**src/rtl/ppe_pkg.sv**
```systemverilog
// ppe_pkg: shared constants and types for the PPE sequencer slice.
//   - Opcode values carried on the inbound/outbound packet opcode field.
//   - Sequencer FSM state encoding.
//   - Bit offsets of the fields inside the 25-bit packet payload.
package ppe_pkg;

  localparam logic [3:0] OP_WLOAD = 4'h1;
  localparam logic [3:0] OP_ILOAD = 4'h2;
  localparam logic [3:0] OP_START = 4'h3;
  localparam logic [3:0] OP_PSUM  = 4'h4;

  typedef enum logic [1:0] {
    StIdle,
    StRead,
    StDrain,
    StSend
  } state_e;

  // WLOAD payload: {unused, weight[10:3], addr[2:0]}
  localparam int unsigned WL_ADDR_LSB = 0;
  localparam int unsigned WL_ADDR_W   = 3;
  localparam int unsigned WL_DATA_LSB = 3;

  // PSUM payload: {pos[24:20], 9'b0, psum[10:0]}
  localparam int unsigned PKT_W       = 25;
  localparam int unsigned OUT_POS_LSB = 20;
  localparam int unsigned OUT_POS_W   = 5;

endpackage

```
**src/rtl/ppe_mac_acc.sv**
```systemverilog
// ppe_mac_acc: registered spike-gated accumulator.
// Ports:
//   clk, rst  - clock, synchronous active-high reset
//   clear     - zero the accumulator (wins over en)
//   en        - accumulate this cycle
//   spike     - gate: weight is added only when set
//   weight    - unsigned weight operand
//   acc       - current accumulated value
module ppe_mac_acc #(
  parameter int unsigned WEIGHT_W = 8,
  parameter int unsigned PSUM_W   = 11
) (
  input  logic                clk,
  input  logic                rst,
  input  logic                clear,
  input  logic                en,
  input  logic                spike,
  input  logic [WEIGHT_W-1:0] weight,
  output logic [PSUM_W-1:0]   acc
);

  logic [PSUM_W-1:0] acc_q;

  always_ff @(posedge clk) begin
    if (rst || clear) begin
      acc_q <= '0;
    end else if (en && spike) begin
      acc_q <= acc_q + PSUM_W'(weight);
    end
  end

  assign acc = acc_q;

endmodule

```
**src/rtl/ppe_sequencer.sv**
```systemverilog
// ppe_sequencer: sequences one PPE's weight RF and input RF and computes a
// 1-D spike-gated convolution row, emitting one PSUM packet per position.
// Ports:
//   clk, rst                   - clock, synchronous active-high reset
//   in_valid/in_ready          - inbound packet handshake
//   in_opcode, in_data         - inbound opcode and 25-bit payload
//   w_we/w_waddr/w_wdata       - weight RF write port (pulse after accept)
//   w_raddr, w_rdata           - weight RF read port (data one cycle later)
//   i_we/i_wdata               - input RF whole-vector write
//   i_raddr, i_rdata           - input RF spike read (data one cycle later)
//   out_valid/out_ready        - outbound packet handshake
//   out_dest/out_opcode/out_data - outbound packet fields
//   busy                       - any state other than idle
//   err                        - one-cycle pulse on a rejected command
module ppe_sequencer
  import ppe_pkg::*;
#(
  parameter int unsigned NUM_INPUTS = 25,
  parameter int unsigned FILTER     = 5,
  parameter int unsigned WEIGHT_W   = 8,
  parameter int unsigned PSUM_W     = 11,
  parameter logic [3:0]  OUT_DEST   = 4'hA
) (
  input  logic                  clk,
  input  logic                  rst,
  input  logic                  in_valid,
  output logic                  in_ready,
  input  logic [3:0]            in_opcode,
  input  logic [PKT_W-1:0]      in_data,
  output logic                  w_we,
  output logic [2:0]            w_waddr,
  output logic [WEIGHT_W-1:0]   w_wdata,
  output logic [2:0]            w_raddr,
  input  logic [WEIGHT_W-1:0]   w_rdata,
  output logic                  i_we,
  output logic [NUM_INPUTS-1:0] i_wdata,
  output logic [4:0]            i_raddr,
  input  logic                  i_rdata,
  output logic                  out_valid,
  input  logic                  out_ready,
  output logic [3:0]            out_dest,
  output logic [3:0]            out_opcode,
  output logic [PKT_W-1:0]      out_data,
  output logic                  busy,
  output logic                  err
);

  localparam logic [2:0]  K_LAST   = 3'(FILTER - 1);
  localparam logic [2:0]  FILTER_A = 3'(FILTER);
  localparam logic [4:0]  POS_LAST = 5'(NUM_INPUTS - FILTER);
  localparam int unsigned PAD_W    = PKT_W - OUT_POS_W - PSUM_W;

  state_e                state_q, state_d;
  logic [2:0]            k_q, k_d;
  logic [4:0]            pos_q, pos_d;
  logic [FILTER-1:0]     mask_q, mask_d;
  logic                  ivld_q, ivld_d;
  logic                  w_we_q, w_we_d;
  logic [2:0]            w_waddr_q, w_waddr_d;
  logic [WEIGHT_W-1:0]   w_wdata_q, w_wdata_d;
  logic                  i_we_q, i_we_d;
  logic [NUM_INPUTS-1:0] i_wdata_q, i_wdata_d;
  logic                  err_q, err_d;
  logic                  acc_en_q;
  logic                  acc_clear;
  logic [PSUM_W-1:0]     acc;
  logic [2:0]            wl_addr;

  assign wl_addr = in_data[WL_ADDR_LSB +: WL_ADDR_W];

  always_comb begin
    state_d   = state_q;
    k_d       = k_q;
    pos_d     = pos_q;
    mask_d    = mask_q;
    ivld_d    = ivld_q;
    w_we_d    = 1'b0;
    w_waddr_d = w_waddr_q;
    w_wdata_d = w_wdata_q;
    i_we_d    = 1'b0;
    i_wdata_d = i_wdata_q;
    err_d     = 1'b0;
    acc_clear = 1'b0;
    unique case (state_q)
      StIdle: begin
        if (in_valid) begin
          case (in_opcode)
            OP_WLOAD: begin
              if (wl_addr < FILTER_A) begin
                w_we_d    = 1'b1;
                w_waddr_d = wl_addr;
                w_wdata_d = in_data[WL_DATA_LSB +: WEIGHT_W];
                for (int unsigned i = 0; i < FILTER; i++) begin
                  if (wl_addr == 3'(i)) mask_d[i] = 1'b1;
                end
              end else begin
                err_d = 1'b1;
              end
            end
            OP_ILOAD: begin
              i_we_d    = 1'b1;
              i_wdata_d = in_data[NUM_INPUTS-1:0];
              ivld_d    = 1'b1;
            end
            OP_START: begin
              if ((&mask_q) && ivld_q) begin
                state_d = StRead;
                pos_d   = '0;
                k_d     = '0;
              end else begin
                err_d = 1'b1;
              end
            end
            default: err_d = 1'b1;
          endcase
        end
      end
      StRead: begin
        // Nothing is pending in the k = 0 cycle, so clearing here is safe.
        acc_clear = (k_q == 3'd0);
        if (k_q == K_LAST) begin
          k_d     = '0;
          state_d = StDrain;
        end else begin
          k_d = k_q + 3'd1;
        end
      end
      StDrain: state_d = StSend;
      StSend: begin
        if (out_ready) begin
          if (pos_q == POS_LAST) begin
            state_d = StIdle;
            pos_d   = '0;
            ivld_d  = 1'b0;
          end else begin
            pos_d   = pos_q + 5'd1;
            state_d = StRead;
          end
        end
      end
      default: state_d = StIdle;
    endcase
  end

  always_ff @(posedge clk) begin
    if (rst) begin
      state_q   <= StIdle;
      k_q       <= '0;
      pos_q     <= '0;
      mask_q    <= '0;
      ivld_q    <= 1'b0;
      w_we_q    <= 1'b0;
      w_waddr_q <= '0;
      w_wdata_q <= '0;
      i_we_q    <= 1'b0;
      i_wdata_q <= '0;
      err_q     <= 1'b0;
      acc_en_q  <= 1'b0;
    end else begin
      state_q   <= state_d;
      k_q       <= k_d;
      pos_q     <= pos_d;
      mask_q    <= mask_d;
      ivld_q    <= ivld_d;
      w_we_q    <= w_we_d;
      w_waddr_q <= w_waddr_d;
      w_wdata_q <= w_wdata_d;
      i_we_q    <= i_we_d;
      i_wdata_q <= i_wdata_d;
      err_q     <= err_d;
      // RF data returns one cycle after the read address, so accumulate lags by one.
      acc_en_q  <= (state_q == StRead);
    end
  end

  ppe_mac_acc #(
    .WEIGHT_W (WEIGHT_W),
    .PSUM_W   (PSUM_W)
  ) u_mac_acc (
    .clk    (clk),
    .rst    (rst),
    .clear  (acc_clear),
    .en     (acc_en_q),
    .spike  (i_rdata),
    .weight (w_rdata),
    .acc    (acc)
  );

  // in_ready is gated by rst so the interface looks quiescent while held in reset.
  assign in_ready   = (state_q == StIdle) && !rst;
  assign busy       = (state_q != StIdle);
  assign w_raddr    = (state_q == StRead) ? k_q : 3'd0;
  assign i_raddr    = (state_q == StRead) ? (pos_q + {2'b00, k_q}) : 5'd0;
  assign out_valid  = (state_q == StSend);
  assign out_opcode = out_valid ? OP_PSUM : 4'h0;
  assign out_data   = out_valid ? {pos_q, {PAD_W{1'b0}}, acc} : '0;
  assign out_dest   = OUT_DEST;
  assign w_we       = w_we_q;
  assign w_waddr    = w_waddr_q;
  assign w_wdata    = w_wdata_q;
  assign i_we       = i_we_q;
  assign i_wdata    = i_wdata_q;
  assign err        = err_q;

endmodule

```
**config.mk**
```make
export PLATFORM = asap7
export DESIGN_NAME = ppe_sequencer
export DESIGN_NICKNAME = d
export VERILOG_FILES = /design/src/rtl/ppe_pkg.sv /design/src/rtl/ppe_mac_acc.sv /design/src/rtl/ppe_sequencer.sv
export SDC_FILE = /design/constraint.sdc
export NUM_CORES = 1
export LEC_CHECK = 0
export BUFFER_PORTS_ARGS = -buffer_cell BUFx4_ASAP7_75t_R
export CAP_MARGIN = 20
export CORE_MARGIN = 1
export CORE_UTILIZATION = 49
export CORNER = TC
export DETAILED_ROUTE_END_ITERATION = 6
export PLACE_DENSITY = 0.8
export SLEW_MARGIN = 20
export SYNTH_ARGS = -nofsm -noshare
export SYNTH_HDL_FRONTEND = slang
export SYNTH_HIERARCHICAL = 1
export SYNTH_MINIMUM_KEEP_SIZE = 0
export SYNTH_SLANG_ARGS = --single-unit
```
**constraint.sdc**
```tcl
# times in ps, capacitances in fF
create_clock -name clk -period 315 [get_ports clk]
set_clock_uncertainty 5 [all_clocks]
set_input_delay 63 -clock clk [delete_from_list [all_inputs] [get_ports clk]]
set_output_delay 63 -clock clk [all_outputs]
set_load 1 [all_outputs]
```
Word-level counts from Yosys, hierarchy flattened --
Cells that the tools add are included.
Operators by class: $add $sub $neg 4, order comparisons 1, equality and inequality tests 19, mux-type cells 33, bitwise gates (word level) 3, reductions and logical operators 25
Operator list (number):
- $reduce_and A5 Y1 | 9
- $mux W5 | 6
- $mux W25 | 1
- $mux W3 | 6
- $add A11 B8 Y11 | 1
- $mux W1 | 10
- $mux W2 | 5
- $pmux W5 S2 | 1
- $eq A4 B2 Y1 const B | 2
- $ne A2 B1 Y1 const B | 4
- $pmux W2 S4 | 1
- $reduce_and A4 Y1 | 2
- $eq A3 B2 Y1 const B | 2
- $eq A3 B3 Y1 const B | 2
- $logic_not A3 Y1 | 2
- $ne A2 B2 Y1 const B | 3
- $pmux W3 S2 | 1
- $reduce_bool A2 Y1 | 3
- $add A5 B1 Y5 const B | 1
- $add A5 B3 Y5 | 1
- $eq A5 B5 Y1 const B | 1
- $eq A2 B2 Y1 const B | 2
- $eq A4 B1 Y1 const B | 1
- $reduce_or A4 Y1 | 1
- other kinds (13) | 17
Word-level totals: register bits after elaboration 67, input port bits 42, word-level logic and storage cells 102

Logic depth before layout (Yosys ltp) --
Gate-level depths: netlist of the first run.
depth in word-level cells 6, gate-level depth with buffers 9, mapped depth without buffers 9

By module --
Netlist of the first run, hierarchy kept.
By module, submodules not included:
- ppe_sequencer | times used 1, cells each 349, area each 42.719 sq um
- ppe_mac_acc | times used 1, cells each 138, area each 15.936 sq um

Worst setup path before layout of the first run --
OpenSTA, ideal clock, no wires.
path type reg-to-reg, from register u_mac_acc.acc_q[0] (netlist: u_mac_acc/acc[0]), to register u_mac_acc.acc_q[8] (netlist: u_mac_acc/acc[8]), library setup time 20.3 ps, arrival time 285.7 ps, path slack 3.9 ps, stages on the path, launching flop included 10, buffers on the path 0, clock period less this slack 311.1 ps, path through DFFHQNx1 -> INVx1 -> AND2x2 -> FAx1 -> INVx1 -> MAJx2 -> MAJx2 -> AOI21x1 -> OR3x1 -> AND3x1
On the way: longest elaborated chain between the ends 1
Ends and longest elaborated chain:
- from (decl) | RTL line ppe_mac_acc.sv:22 | logic [PSUM_W-1:0] acc_q;
- from (signal assigned) | RTL line ppe_mac_acc.sv:28 | acc_q <= acc_q + PSUM_W'(weight);
- $add A11 B8 Y11 | RTL line ppe_mac_acc.sv:28
Every way passes these cells. A chain may end at the register's enable or synchronous reset.

Worst setup path in the final report of the first run --
from register pos_q[0], to output i_raddr[2]
On the way: longest elaborated chain between the ends 2
Ends and longest elaborated chain:
- from (decl) | RTL line ppe_sequencer.sv:55 | logic [4:0] pos_q, pos_d;
- from (signal assigned) | RTL line ppe_sequencer.sv:162 | pos_q <= pos_d;
- $add A5 B3 Y5 | RTL line ppe_sequencer.sv:193 | assign i_raddr = (state_q == StRead) ? (pos_q + {2'b00, k_q}) : 5'd0;
- $mux W5 | RTL line ppe_sequencer.sv:193
- to (decl) | RTL line ppe_sequencer.sv:37 | output logic [4:0] i_raddr,
Every way passes these cells.

==> flow_summary.yaml, run 1 <==
outcome:
  status: "complete, but fails checks"
  violations: "setup timing"
grt:
  grt_pass1_vias: 4418
  grt-ovfl-total: 0
  grt_start_max_net_pins: 35
  grt_pass1_wl_um: 2000
  track_usage_pct: 9.14
detailed_routing:
  vias: 4436
  top_layer: "M5"
  vias_per_cell: 6.46
  drc: 0
  wl_per_cell_um: 1.76
  totalWireLength_um: 1210
  initialDrtViolationCount: 62
  dr.pass1.iters: 3
  m2_length_um: 430
  wl_m4_um: 121
  ant_nets: 0
  route.m3.wl_um: 595
setup_path:
  crit_type: "flop to output port"
  cp.required_ps: 247
  crit_path_start_kind: "flop"
  slowest_delay_ps: 56
  cp_top_family: "XOR/XNOR gates"
  cp_slowest_cell: "DFFHQNx1"
  path_max_fanout: 2
  crit_arrival_ps: 280
  path_cells: "OR2x2 -> FAx1 -> XNOR2x2 -> XNOR2x2 -> AND2x4 -> BUFx6f"
  cpMostUsedCell: "XNOR2x2"
  end_kind: "output port"
  crit_buf_inv: 1
timing:
  worstMarginPinSlew_ps: 92.9
  setup_violations: 3
  fin_crit_sh_pct: 111
  setup_tns_ps: -94.2
  worst_slack_ps: -33.3
  hold_viol_final: 0
  min_period_ps: 348
  fmax_mhz: 2870
  final_max_slew_viol_count: 0
  grt_setup_unrepaired: "true"
  relSlewSlack_pct: 71.0
yosys:
  synth_comb_area_leader: "simple AND/OR/NAND/NOR gates"
  ys_types: 45
  synth_compound_area_share_pct: 21.7
  synth_area_um2: 58.7
  synth.avg_cell_area_um2: 0.120
  seq_area_frac_synth_pct: 33.3
  yosys.area_share.simple_pct: 25.5
  ys_ff_latch: 67
  async_reset_ff_share_pct: 0
  synthXorXnorAreaFrac_pct: 3.85
  synth_cells: 487
  synth_ff_type: "DFFHQNx1"
  synth_fa_ha_area_share_pct: 2.04
  yosysWarnings: 33
die:
  num_io_pins: 125
  core_um2: 118
  start_util_pct: 49.8
  dieArea_um2: 167
  die_x_um: 12.9
  dieHeight_um: 12.9
  num_rows: 40
finish:
  fillers: 614
  n_antenna_cell: 0
  drive_gt1_share_pct: 46.1
  finalNetCount: 646
  register_area_um2: 19.6
  multi_input_area_um2: 31.4
  finish.utilization_pct: 62.4
  area_growth_pct: 25.3
power:
  power_density_nw_per_um2: 9810
  leakagePower_nw: 81.1
  vdd_ir_drop_max_mv: 4.52
clock_tree:
  cts.sinks: 67
  cts_tree: "built"
  root_buffer: "BUFx4"
  numCtsBuffers: 9
  clockBufferDepth: 2
  htree_levels: 3
  clk_pin_slew_ps: 24
  clk_latency_ps: 63
placed_design:
  hpwl_um: 941
  portBuffers: 108
  gp_congestion: 0.546
hold_path:
  hold_path_class: "input pin to flop"
job:
  maxCapViolCount: 0
path summary, 6_finish.rpt:
check / from / cells past startpoint / to / slack (ps)
setup / recovery: pos_q[0] / 6 / i_raddr[2] / -33
hold / removal: rst / 2 / state_q[1] / 17
setup reg to reg: u_mac_acc/acc[0] / 9 / u_mac_acc/acc[6] / 9
hold reg to reg: mask_q[0] / 1 / mask_q[0] / 49
worst register-to-register path: cells and delay by family (launching register included):
family	cells	stage delay [ps]
DFF	1	63
AOI/OAI and AO/OA	1	20
and+or+nand+nor	3	89
adders and majority gates	3	91
buffers and inverters	2	37
Yosys cell counts, types with 2 or more instances:
| library cell | instances | area share (%) |
|---|---|---|
| INVx1 | 75 | 5.6 |
| DFFHQNx1 | 67 | 33 |
| NAND2x1 | 45 | 6.7 |
| OA211x2 | 38 | 7.6 |
| BUFx2 | 36 | 4.5 |
| AND2x2 | 35 | 5.2 |
| AO21x1 | 22 | 3.3 |
| AND3x1 | 20 | 3.0 |
| OR3x1 | 17 | 2.5 |
| NOR2x1 | 16 | 2.4 |
| OA21x2 | 12 | 2.1 |
| AOI21x1 | 11 | 2.2 |
| OR4x1 | 11 | 1.9 |
| XNOR2x2 | 11 | 3.0 |
| OAI21x1 | 8 | 1.6 |
| BUFx6f | 6 | 1.5 |
| MAJx2 | 6 | 1.3 |
| AND4x1 | 4 | 0.70 |
| AND5x1 | 4 | 0.80 |
| AOI22x1 | 4 | 0.99 |
| OR2x2 | 4 | 0.60 |
| AO32x1 | 3 | 0.60 |
| BUFx12f | 3 | 1.3 |
| AO22x1 | 2 | 0.45 |
| AO31x2 | 2 | 0.80 |
| AOI211x1 | 2 | 0.60 |
| BUFx3 | 2 | 0.30 |
| FAx1 | 2 | 0.70 |
| OR5x2 | 2 | 0.45 |
| XOR2x2 | 2 | 0.55 |
what timing repair did:
item | 4_1_cts | 5_1_grt
setup buffers | 6 | 1
endpoints found under the hold margin | 0 | 0
gates cloned | 1 | 0
endpoints found under the setup margin | 21 | 24
gates resized for setup | 18 | 10
hold buffers | 0 | 0
pin swaps | 6 | 4
layout by cell type (no fill, tap or decap), types with 3 or more instances in the layout:
| master | instances |
|---|---|
| AOI22x1 | 4 |
| AND4x1 | 4 |
| AOI21x1 | 11 |
| AND2x2 | 33 |
| BUFx3 | 21 |
| AO32x1 | 3 |
| OR4x1 | 11 |
| INVx3 | 3 |
| OA21x2 | 12 |
| XNOR2x2 | 11 |
| AND5x1 | 4 |
| INVx1 | 73 |
| AO21x1 | 22 |
| OA211x2 | 38 |
| OR2x2 | 4 |
| MAJx2 | 6 |
| NAND2x1 | 44 |
| AND3x1 | 20 |
| BUFx4f | 5 |
| NOR2x1 | 16 |
| DFFHQNx1 | 66 |
| OAI21x1 | 8 |
| TIELOx1 | 14 |
| BUFx6f | 9 |
| BUFx4 | 112 |
| OR3x1 | 17 |
cells by family after synthesis:
| family | Yosys count |
|---|---|
| buffers and inverters | 124 |
| other | 2 |
| AO/OA/AOI/OAI | 109 |
| adder cells (fa/ha/maj) | 8 |
| AND/OR/NAND/NOR | 163 |
| flip-flops | 67 |
| XOR/XNOR | 14 |
flip-flops by register name, indices dropped and copies added, names as in the netlist, 2 cells and up:
| name | cells |
|---|---|
| k_q | 3 |
| w_waddr | 3 |
| u_mac_acc/acc | 11 |
| i_wdata | 25 |
| mask_q | 5 |
| w_wdata | 8 |
| pos_q | 5 |
| state_q | 2 |
report_power, final:
| part | internal [mW] | switching, mW |
|---|---|---|
| clock | 0.0984 | 0.0989 |
| sequential | 0.277 | 0.0119 |
| combinational | 0.119 | 0.116 |
| total | 0.494 | 0.227 |
metrics by stage:
step	cell area, um^2	power, mW	instances	setup WS (ps)	hold WS, ps
final	73.5	0.721	687	-33.3	16.8
after CTS	73.2	0.720	687	-36.5	15.2
after floorplan	59.3	0.460	501	3.94	46.7
after global placement	70.2	0.510	664	-2.24	49.0
after detailed placement	70.2	0.513	664	-3.54	49.2
after global routing	73.5	0.742	687	-43.2	16.8
final cells by class:
class | instances | area share [%]
clock buffers | 12 | 2.10
inverters | 77 | 4.72
flip-flops and latches | 67 | 26.6
tie cells | 16 | 0.952
repair buffers | 137 | 19.2
multi-input cells | 294 | 42.7
well taps | 80 | 3.17
clock inverters | 4 | 0.496
per-layer routing:
metal  GRT usage, %  vias up
M2             18.6     2291
M5             2.99        0
M7                0        -
M6                0        0
M4             4.71       82
M3             18.5      252
M1                -     1811
Power figures use the tool's default switching activity.
==> run 2, diff against run 1 <==
--- a/config.mk
+++ b/config.mk
@@ -5,12 +5,14 @@
 export SDC_FILE = /design/constraint.sdc
 export NUM_CORES = 1
 export LEC_CHECK = 0
+export ABC_AREA = 1
 export BUFFER_PORTS_ARGS = -buffer_cell BUFx4_ASAP7_75t_R
 export CAP_MARGIN = 20
 export CORE_MARGIN = 1
 export CORE_UTILIZATION = 49
 export CORNER = TC
 export DETAILED_ROUTE_END_ITERATION = 6
+export HOLD_SLACK_MARGIN = 10.0
 export PLACE_DENSITY = 0.8
 export SLEW_MARGIN = 20
 export SYNTH_ARGS = -nofsm -noshare
==> run 2 against run 1 <==
  * The run still ends with setup timing unresolved
  * Sequential cell count did not move
  * Sequential power decreased by 11%
  * Design area is 4.7% higher
  * Global-route usage decreased by 0.53 points
  * Clock-buffer cell count rose by 2
  * Core utilization grew 2.0 points
==> flow_summary.yaml, run 2 <==
die:
  start_util_pct: 50.6
  num_io_pins: 125
  dieHeight_um: 13.1
  core_um2: 120
  dieArea_um2: 172
  die_x_um: 13.1
  num_rows: 40
clock_tree:
  root_buffer: "BUFx4"
  clk_latency_ps: 63
  cts.sinks: 67
  clk_pin_slew_ps: 24
  clockBufferDepth: 2
  htree_levels: 3
  numCtsBuffers: 9
  cts_hold_buf: 0
  cts_tree: "built"
timing:
  relSlewSlack_pct: 70.2
  hold_viol_final: 0
  fin_crit_sh_pct: 106
  setup_violations: 4
  grt_setup_unrepaired: "true"
  final_max_slew_viol_count: 0
  min_period_ps: 335
  whs_ps: 21.5
  fmax_mhz: 2990
  worstMarginPinSlew_ps: 95.2
  worst_slack_ps: -19.7
placed_design:
  dp_slack_ps: 10.2
  portBuffers: 108
  gp_congestion: 0.537
  hpwl_um: 917
power:
  leakagePower_nw: 81.6
  vdd_ir_drop_max_mv: 5.65
  power_density_nw_per_um2: 7490
grt:
  grt_pass1_vias: 4417
  track_usage_pct: 8.61
  grt_start_max_net_pins: 24
  grt_pass1_wl_um: 1930
  grt-ovfl-total: 0
detailed_routing:
  dr.pass1.iters: 3
  vias_per_cell: 6.04
  m2_length_um: 427
  ant_nets: 0
  initialDrtViolationCount: 68
  wl_per_cell_um: 1.60
  route.m3.wl_um: 508
  totalWireLength_um: 1150
  wl_m4_um: 155
  drc: 0
  vias: 4333
setup_path:
  setup.worst_path.start: "pos_q[0]"
  r2r-start: "state_q[1]"
  reg2reg_slack_ps: 30
  crit_type: "flop to output port"
  crit_end: "i_raddr[2]"
  crit_arrival_ps: 267
  crit_path_start_kind: "flop"
  cp.required_ps: 247
  end_kind: "output port"
  r2r_end: "i_wdata[13]"
  reg2reg_depth: 8
  path_max_fanout: 4
finish:
  layout_commonest_cell: "BUFx4"
  fillers: 644
  area_growth_pct: 27.2
  finalNetCount: 676
  n_antenna_cell: 0
  drive_gt1_share_pct: 35.6
  most-common-layout-cells: "BUFx4 (113), INVx1 (78), AOI21x1 (68)"
  largest_reg_flops: 25
yosys:
  synth.top_cells.by_count: "INVx1 (84), AOI21x1 (68), DFFHQNx1 (67)"
  synth_most_common_cell: "INVx1"
  synthTopCellsByArea: "DFFHQNx1 (32%), AOI21x1 (13%), OAI21x1 (9.5%), NAND2x1 (6.5%), INVx1 (6.1%)"
  ys_types: 32
  async_reset_ff_share_pct: 0
  seq_area_frac_synth_pct: 32.3
  yosys.area.top_type_share_pct: 32.3
  synth_cells: 506
  yosysTopAreaCell: "DFFHQNx1"
  ys_ff_latch: 67
  synth.avg_cell_area_um2: 0.119
  synth_area_um2: 60.5
  yosysWarnings: 33
  synth_ff_type: "DFFHQNx1"
job:
  maxCapViolCount: 0
outcome:
  violations: "setup timing"
  status: "complete, but fails checks"
hold_path:
  hold_path_class: "input pin to flop"
run 2: cell count changes after synthesis, sizes merged, moves of 5 or more:
cell,before,now
AOI21,11,68
NAND3,0,8
OA211,38,1
XNOR2,12,2
MAJ,6,0
AND2,35,25
NOR2,16,39
INV,77,90
OAI21,8,49
AND3,21,16
OR4,11,2
BUF,47,35
OR3,17,2
XOR2,2,9
run 2: stage by stage:
step | std cells | power, mW | cell area [um^2] | setup TNS, ps | utilization [%]
3_5_place_dp | 685 | 0.328 | 72.3 | 0 | 60.5
3_3_place_gp | 685 | 0.327 | 72.3 | 0 | 60.5
6_report | 717 | 0.576 | 76.9 | -60.3 | 64.3
5_1_grt | 717 | 0.590 | 76.9 | -146 | 64.3
2_1_floorplan | 520 | 0.305 | 61.1 | 0 | -
4_1_cts | 716 | 0.579 | 76.6 | -101 | 64.0
run 2: area by class of cell:
cell class	count	area, um^2	share of cell area [%]
multi-input combinational	312	33.6	43.6
sequential	67	19.6	25.5
timing repair buffer	136	13.9	18.1
inverter	90	4.16	5.40
clock buffer	14	2.46	3.20
tap	80	2.33	3.03
tie	16	0.700	0.910
clock inverter	2	0.175	0.227
run 2: worst min-delay path by stage:
stage,startpoint,end,cells after the start
4_1_cts,rst,pos_q[2],2
5_1_grt,in_data[17],i_wdata[17],3
3_3_place_gp,i_wdata[13],i_wdata[13],1
3_5_place_dp,i_wdata[21],i_wdata[21],1
2_1_floorplan,i_wdata[0],i_wdata[0],1
6_report,rst,pos_q[2],2
run 2: critical path: stages, from the launching register on:
cell	delay (ps)
DFFHQNx1	67
NOR2x1	24
INVx2	14
FAx1	32
AO21x1	24
AND3x1	25
BUFx4f	18
run 2: cells by family (layout without fill, tap and decap cells):
logic type / after synthesis / after routing / share of synthesized area (%)
and+or+nand+nor: 146 / 146 / 23.5
xor gates and xnor gates: 11 / 11 / 2.92
buffers and inverters: 125 / 242 / 12.2
AOI/OAI and AO/OA: 153 / 153 / 28.2
adders and majority gates: 2 / 2 / 0.675
other: 2 / 16 / 0.145
DFF: 67 / 67 / 32.3
run 2: routing by layer:
metal	part of all wire, %	GRT usage [%]	vias up
M4	13	5.24	59
M3	44	16.0	225
M6	0	0	0
M1	-	-	1814
M2	37	17.9	2235
M7	0	0	-
M5	5.0	3.42	0
run 2: power by group:
| part | switching, mW | leakage [nW] | internal, mW |
|---|---|---|---|
| combinational | 0.0324 | 63.0 | 0.0280 |
| sequential | 0.00198 | 14.9 | 0.254 |
| clock | 0.0988 | 3.70 | 0.160 |
run 2: timing repair:
item,CTS,global route
pin swaps,7,5
setup buffers,15,1
endpoints found under the setup margin,26,23
gates resized for setup,16,5
endpoints found under the hold margin,0,0
